[src/rtl/uart_rx_fifo.sv]
// Receive buffer behind the UART receiver: FWFT queue with fill level,
// level interrupt and a sticky back-pressure flag.
module uart_rx_fifo #(
  parameter int DATA_BITS = 8,
  parameter int DEPTH     = 16,
  parameter int IRQ_LEVEL = 1
) (
  input  logic                   clk,
  input  logic                   rst,
  input  logic [DATA_BITS-1:0]   in_data,
  input  logic                   in_valid,
  output logic                   in_ready,
  output logic [DATA_BITS-1:0]   out_data,
  output logic                   out_valid,
  input  logic                   out_ready,
  input  logic                   flush,
  input  logic                   clr_stall,
  output logic [$clog2(DEPTH):0] count,
  output logic                   empty,
  output logic                   full,
  output logic                   stall,
  output logic                   irq
);

  localparam int AW = $clog2(DEPTH);
  localparam int PW = AW + 1;

  logic [DATA_BITS-1:0] mem [DEPTH];
  logic [PW-1:0]        wr_ptr;
  logic [PW-1:0]        rd_ptr;
  logic                 push;
  logic                 pop;

  // Extra pointer MSB makes the modular difference span 0..DEPTH.
  assign count     = wr_ptr - rd_ptr;
  assign empty     = (count == '0);
  assign full      = (count == PW'(DEPTH));
  assign in_ready  = !full;
  assign out_valid = !empty;
  assign out_data  = mem[rd_ptr[AW-1:0]];
  assign irq       = (count >= PW'(IRQ_LEVEL));

  assign push = in_valid & in_ready;
  assign pop  = out_valid & out_ready;

  always_ff @(posedge clk or posedge rst) begin
    if (rst) begin
      wr_ptr <= '0;
      rd_ptr <= '0;
    end else if (flush) begin
      wr_ptr <= '0;
      rd_ptr <= '0;
    end else begin
      if (push) wr_ptr <= wr_ptr + 1'b1;
      if (pop)  rd_ptr <= rd_ptr + 1'b1;
    end
  end

  always_ff @(posedge clk or posedge rst) begin
    if (rst) begin
      for (int i = 0; i < DEPTH; i++) mem[i] <= '0;
    end else if (push && !flush) begin
      mem[wr_ptr[AW-1:0]] <= in_data;
    end
  end

  // Set beats clear; flush leaves the flag alone.
  always_ff @(posedge clk or posedge rst) begin
    if (rst) stall <= 1'b0;
    else     stall <= (in_valid & full) | (stall & ~clr_stall);
  end

endmodule

[config.mk]
export PLATFORM = ihp-sg13g2
export DESIGN_NAME = uart_rx_fifo
export DESIGN_NICKNAME = d
export VERILOG_FILES = /design/src/rtl/uart_rx_fifo.sv
export SDC_FILE = /design/constraint.sdc
export NUM_CORES = 1
export LEC_CHECK = 0
export BUFFER_PORTS_ARGS = -buffer_cell sg13g2_buf_2
export CORE_ASPECT_RATIO = 1.1
export CORE_MARGIN = 22
export CORE_UTILIZATION = 60
export CTS_CLUSTER_DIAMETER = 100
export DETAILED_ROUTE_END_ITERATION = 12
export PLACE_DENSITY = 0.92
export SYNTH_ARGS = -nofsm -noshare
export SYNTH_HDL_FRONTEND = slang
export SYNTH_SLANG_ARGS = --single-unit
export TNS_END_PERCENT = 20
[constraint.sdc]
create_clock -name clk -period 4 [get_ports clk]
set_input_delay 0.8 -clock clk [delete_from_list [all_inputs] [get_ports clk]]
set_output_delay 0.8 -clock clk [all_outputs]
set_load 0.005 [all_outputs]
* Word level (Yosys, flattened, before mapping)
Index checks and enable logic that the tools add are counted.
Cells by class: add/subtract/negate cells 3, order comparisons 4, equal/unequal tests 1, multiplexer cells 10, bitwise operators 8, reductions and logical operators 8
Operators with widths (number):
- $bwmux 128 | 1
- $bmux 8 s4 | 1
- $demux 8 s4 | 1
- $mux 8 | 3
- $mux 5 | 4
- $add 5x1->5 const B | 2
- $ge 5x5->1 const B | 2
- $not 4->5 | 2
- $eq 5x5->1 const B | 1
- $ge 5x1->1 const B | 1
- $logic_not 5->1 | 1
- $lt 5x1->1 const B | 1
- $sub 5x5->5 | 1
- $and 1x1->1 | 4
- $reduce_bool 2->1 | 2
- $logic_not 1->1 | 3
- $logic_and 1x1->1 | 2
- $not 1->1 | 1
- $or 1x1->1 | 1
Storage, ports and cells: flip-flop bits (word level) 139, logic and storage cells 53

* Longest topological paths before layout
Gate-level depths: netlist of run 1.
word-level depth 6, mapped depth 12

* Worst setup path after synthesis of run 1
OpenSTA, ideal clock, no wires.
kind reg-to-output, from register rd_ptr[2], to output port out_data[0], arrival time 1177 ps, required time 3200 ps, setup slack 2023 ps, cell stages (with the launch flop) 6, path buffers 3, cell sequence dfrbpq_1 buf_2 buf_1 buf_1 mux4_1 mux4_1
On the way: longest elaborated chain between the ends 4
Ends and longest elaborated chain:
- start: declaration | line 30 | logic [PW-1:0] rd_ptr;
- start signal: assignment | line 55 | if (pop) rd_ptr <= rd_ptr + 1'b1;
- $not 4->5 (not written as such) | line 40 | assign out_data = mem[rd_ptr[AW-1:0]];
- $bmux 8 s4 | line 40
- $mux 8 (not written as such) (2 in a row) | line 40
- end: declaration | line 13 | output logic [DATA_BITS-1:0] out_data,
No other way between the ends. The select of a mux whose other input is x is not followed.

* Worst setup path after layout of run 1
from register rd_ptr[0], to output port out_data[7]
Same word-level chain as after synthesis.

==> run_results.csv, run 1 <==
group,metric,value,unit
final_layout,drive_gt1_frac,0.150,
die,core,0.0202,mm^2
setup_path,critPathKind,"register to primary output",
synthesis,synth_common_cells,"139 x dfrbpq_1, 132 x mux2_1, 39 x mux4_1",
clock_network,cts_buffers,49,
setup_path,critPathMaxFanout,8,
synthesis,synth_nets,495,
route,viasPerCell,7.49,
synthesis,synth-compound-area-share,0.0180,
clock_network,postCtsSetupRepairBufs,0,
timing,fin_crit,2.88,ns
hold_path,worstHoldStart,"stall",
route,post_drt_wl_per_cell,38.6,um
synthesis,postSynthAreaPerCell,25.8,um^2
setup_path,required,3.20,ns
route,wl_metal4,669,um
synthesis,synth.most_common_cell,"dfrbpq_1",
final_layout,final_area,0.0141,mm^2
run_status,violations,"max-fanout violations",
timing,hold_viol_final,0,
synthesis,syn_area,0.0124,mm^2
clock_network,clock_tree.buffer_depth,3,
synthesis,synth-seq-cells,139,
timing,setup_viol,0,
synthesis,synth_cells,481,
placed_design,gp_congestion,0.514,
route,drt_wl_total,22400,um
clock_network,cts_resized,0,
global_routing,grt_usage,0.0857,
final_layout,area_delta_synth_final,13.9,%
route,num_vias,4343,
run_status,outcome,"finished with violations",
synthesis,synthFlopType,"dfrbpq_1",
pwr,ir_drop,2670,uV
clock_network,clk_latency,0.37,ns
synthesis,synth_simple_gate_area_frac,0.0541,
route,metal2_length,12200,um
die,die_height,195,um
synthesis,synth_area_leaders,"dfrbpq_1 55%, mux2_1 19%, mux4_1 12%, buf_1 1.8%, buf_4 1.8%",
clock_network,cts.htree.levels,5,
synthesis,synth_xor_area_frac,0.0152,
synthesis,ys_warn_count,1,
timing,drv_fanout,1,
global_routing,antenna_found_initial,0,
synthesis,synth_top_area_frac,0.549,
route,drc_errors,0,
global_routing,grt_pass1_wl,34400,um
setup_path,crit_start,"rd_ptr[0]",
timing,drv_slew,0,
synthesis,synth_comb_area_leader,"multiplexers",
synthesis,ys_seq_area_frac,0.549,
placed_design,placed_area,0.0126,mm^2
route,routed.top_layer,"Metal4",
pwr,leakage,502,nW
die,die_w,181,um
synthesis,synth_cell_type_count,31,
route,wl_metal3,9490,um
pwr,power_density,313,mW/mm^2
route,firstDrtPassIters,4,
die,start_util,0.615,
timing,fin_tns_setup,0,ns
die,row_count,39,
route,drt_first_iter_violations,265,
timing,grt_setup_unrepaired,"false",
route,ant_nets,0,
setup_path,start_kind,"register",
final_layout,final_nets,585,
final_layout,antenna_cells,0,
timing,tightest_slew,0.803,ns
clock_network,cts_tree,"built",
timing,max_freq,0.347,GHz
die,ios,33,
setup_path,r2r_start,"wr_ptr[1]",
clock_network,cts_hold_buf,0,
global_routing,grt_max_degree,17,
placed_design,io_buffers,32,
setup_path,arrival,2.08,ns
timing,timing.final.crit_share,0.721,
hold_path,hp-class,"register to register",
setup_path,end_kind,"primary output",
global_routing,overflow,0,
global_routing,grt_pass1_vias,4597,
job,max-cap-violations,0,
synthesis,synth_top_area_cell,"dfrbpq_1",
clock_network,cts.sinks,139,
synthesis,muxShareOfSynthArea,0.313,
timing,fin_skew,0.00846,ns
timing,holdWs,0.288,ns
timing,max_slew_margin,0.680,
die,well_tap_count,0,
placed_design,hpwl,15000,um
clock_network,path_clk_slew,0.02,ns
clock_network,cts-root-buf,"buf_8",
die,dieArea,0.0353,mm^2
-- metal layers --
metal | vias to the layer above | global-route usage
Metal5 | - | 0
Metal4 | 0 | 0.00328
Metal3 | 112 | 0.131
Metal2 | 2149 | 0.219
Metal1 | 2082 | -
-- worst max-delay path, cell delays in order, from the launching register on --
cell      delay, ns
dfrbpq_1       0.22
buf_1          0.24
buf_1          0.33
buf_1          0.35
mux4_1         0.31
mux4_1         0.19
buf_2          0.08
-- layout by cell type, fill, tap and decap left out, types with 3 or more instances in the layout --
cell,Yosys,routed
nor2b_1,6,6
inv_1,9,20
o21ai_1,8,8
buf_2,6,32
and2_1,4,4
a21o_1,3,3
nand2b_1,5,5
a21oi_1,8,8
nand2_1,8,8
dfrbpq_1,139,139
mux2_1,132,132
nor2_1,14,14
nor3_1,8,8
buf_16,0,16
mux4_1,39,39
buf_1,30,62
nand3_1,13,13
buf_8,4,33
xor2_1,7,7
or4_1,3,3
xnor2_1,6,6
-- sequential cells by signal, indices dropped and copies added (netlist names) --
name and cells:
rd_ptr 5, wr_ptr 5, stall 1, mem 128
-- power by group --
part           total (mW)  switching (mW)  internal, mW
Combinational       0.662           0.249         0.413
Clock                1.70           0.505          1.19
Sequential           2.06          0.0421          2.02
-- stage by stage --
step	total power, mW	setup WS (ns)	cells	util
floorplan	2.59	0.620	481	-
global placement	2.71	1.57	520	0.623
detailed placement	2.73	1.51	520	0.623
CTS	4.42	1.12	580	0.700
global route	4.53	1.04	580	0.700
finish	4.42	1.12	580	0.700
-- layout make-up --
type | count | area [um^2]
Sequential cell | 139 | 6810
Clock inverter | 11 | 59.9
Fill cell | 775 | 6040
Multi-Input combinational cell | 278 | 4960
Inverter | 9 | 49.0
Timing Repair Buffer | 94 | 740
Clock buffer | 49 | 1500
-- logic make-up (layout without fill, tap and decap cells) --
| group | after synthesis | after routing |
|---|---|---|
| AOI/OAI and AO/OA | 22 | 22 |
| buffers and inverters | 64 | 163 |
| and+or+nand+nor | 72 | 72 |
| DFF | 139 | 139 |
| muxes | 171 | 171 |
| xor gates and xnor gates | 13 | 13 |
-- worst paths after layout --
path / end / slack, ns / cells after the start
setup reg to reg: mem[74] / 1.58 / 8
max in group asynchronous: mem[45] / 2.30 / 6
min in group asynchronous: mem[73] / 0.88 / 3
hold reg to reg: stall / 0.29 / 2
setup / recovery: out_data[7] / 1.12 / 6
hold / removal: stall / 0.29 / 2
(Power assumes the default switching activity.)
==> inputs of run 2 (changes only) <==
- clock period: 4 -> 2.9 ns (I/O delays scaled with it)
==> run_results.csv, run 2 (synthesis results as in run 1) <==
group,metric,value,unit
run_status,outcome,"finished with violations",
run_status,violations,"max-fanout violations",
clock_network,path_clk_slew,0.02,ns
placed_design,gp_congestion,0.516,
timing,fin_crit,2.62,ns
route,post_drt_wl_per_cell,41.0,um
clock_network,postCtsSetupRepairBufs,0,
route,num_vias,4500,
setup_path,critPathKind,"register to primary output",
global_routing,grt_usage,0.0906,
setup_path,required,2.32,ns
final_layout,fin_util,0.701,
timing,grt_setup_unrepaired,"false",
timing,fin_skew,0.0115,ns
setup_path,arrival,2.04,ns
route,drt_wl_total,23800,um
timing,timing.final.crit_share,0.903,
final_layout,final_cell_mix,"139 x dfrbpq_1, 132 x mux2_1, 62 x buf_1",
final_layout,final_cells,580,
final_layout,regMostFlops,"mem",
die,die_w,181,um
clock_network,cts.htree.levels,5,
timing,hold_viol_final,0,
clock_network,cts_buffers,49,
global_routing,antenna_found_initial,0,
clock_network,cts.sinks,139,
clock_network,clk_latency,0.36,ns
pwr,ir_drop,5400,uV
setup_path,start_kind,"register",
timing,setup_viol,0,
final_layout,final_nets,585,
global_routing,overflow,0,
die,die_height,195,um
clock_network,cts_tree,"built",
route,drt_first_iter_violations,278,
timing,tightest_slew,0.781,ns
clock_network,clock_tree.buffer_depth,3,
route,ant_nets,0,
clock_network,cts_hold_buf,0,
route,wl_metal4,1220,um
hold_path,hp-class,"register to register",
route,viasPerCell,7.76,
clock_network,cts-root-buf,"buf_8",
setup_path,worst-path-buf-inv,4,
timing,drv_slew,0,
timing,finalWorstSetupSlack,0.281,ns
final_layout,largest_reg_flops,128,
die,start_util,0.615,
setup_path,path_common_cell,"buf_1",
timing,max_freq,0.382,GHz
pwr,finalPower,6.13,mW
timing,drv_fanout,1,
die,core,0.0202,mm^2
route,metal2_length,12800,um
die,ios,33,
setup_path,critPathMaxStageDelay,0.33,ns
setup_path,end_kind,"primary output",
setup_path,slowest_stage,"buf_1",
die,well_tap_count,0,
global_routing,grt_max_degree,17,
timing,max_slew_margin,0.688,
final_layout,antenna_cells,0,
clock_network,cts_resized,0,
route,drc_errors,0,
timing,fin_tns_setup,0,ns
final_layout,area_delta_synth_final,13.9,%
final_layout,reg_top3,"mem (128), rd_ptr (5), wr_ptr (5)",
final_layout,drive_gt1_frac,0.152,
pwr,power_density,434,mW/mm^2
route,wl_metal3,9720,um
setup_path,critPathMaxFanout,8,
placed_design,dp_cells,520,
global_routing,grt_pass1_vias,4627,
die,dieArea,0.0353,mm^2
setup_path,critical_path.top_delay_family,"buffers and inverters",
global_routing,grt_pass1_wl,36100,um
pwr,leakage,508,nW
placed_design,io_buffers,32,
job,max-cap-violations,0,
route,firstDrtPassIters,4,
placed_design,hpwl,14900,um
final_layout,final_common_cell,"dfrbpq_1",
route,routed.top_layer,"Metal5",
setup_path,worstPathCellList,"buf_1 -> buf_1 -> buf_1 -> mux4_1 -> mux4_1 -> buf_2",
die,row_count,39,
placed_design,dpl_worst_slack,0.654,ns
==> run 2: cell types whose count changed in the layout (fill, tap and decap cells not counted) <==
cell	previous run	this run
inv_1	20	19
inv_2	0	1
==> run 2: metal layers <==
| layer | vias to the layer above | track usage |
|---|---|---|
| Metal3 | 157 | 0.130 |
| Metal1 | 2085 | - |
| Metal4 | 2 | 0.00466 |
| Metal5 | - | 0 |
| Metal2 | 2256 | 0.242 |
==> run 2: layout make-up <==
type,count,area [um^2]
Multi-Input combinational cell,278,4960
Clock buffer,49,1500
Clock inverter,11,59.9
Timing Repair Buffer,94,740
Fill cell,739,6040
Inverter,9,50.8
Sequential cell,139,6810
==> run 2: per-stage QoR <==
step	hold WS [ns]	cell area, um^2
6_report	0.299	14100
5_1_grt	0.327	14100
4_1_cts	0.299	14100
3_5_place_dp	0.291	12600
3_3_place_gp	0.296	12600
2_1_floorplan	0.274	12400
==> run 2: where the power goes <==
group | internal [mW] | switching [mW]
Combinational | 0.569 | 0.339
Clock | 1.64 | 0.734
Sequential | 2.78 | 0.0623
Total | 4.99 | 1.14
==> run 2: path summary, 6_finish.rpt <==
check	startpoint	endpoint	slack [ns]	cells past startpoint
max in group asynchronous	rst	mem[71]	1.64	5
worst max-delay path	rd_ptr[1]	out_data[2]	0.28	6
worst min register to register	stall	stall	0.30	2
min in group asynchronous	rst	mem[90]	0.64	3
worst max register to register	rd_ptr[0]	mem[76]	0.55	8
worst min-delay path	stall	stall	0.30	2
==> run 2: worst reg2reg max path, delay by kind of cell, from the launching register on <==
kind            cells  stage delay [ns]
buf+inv             1             0.20
flops               1             0.30
mux                 1             0.28
simple gates        4             1.18
compound gates      2             0.26
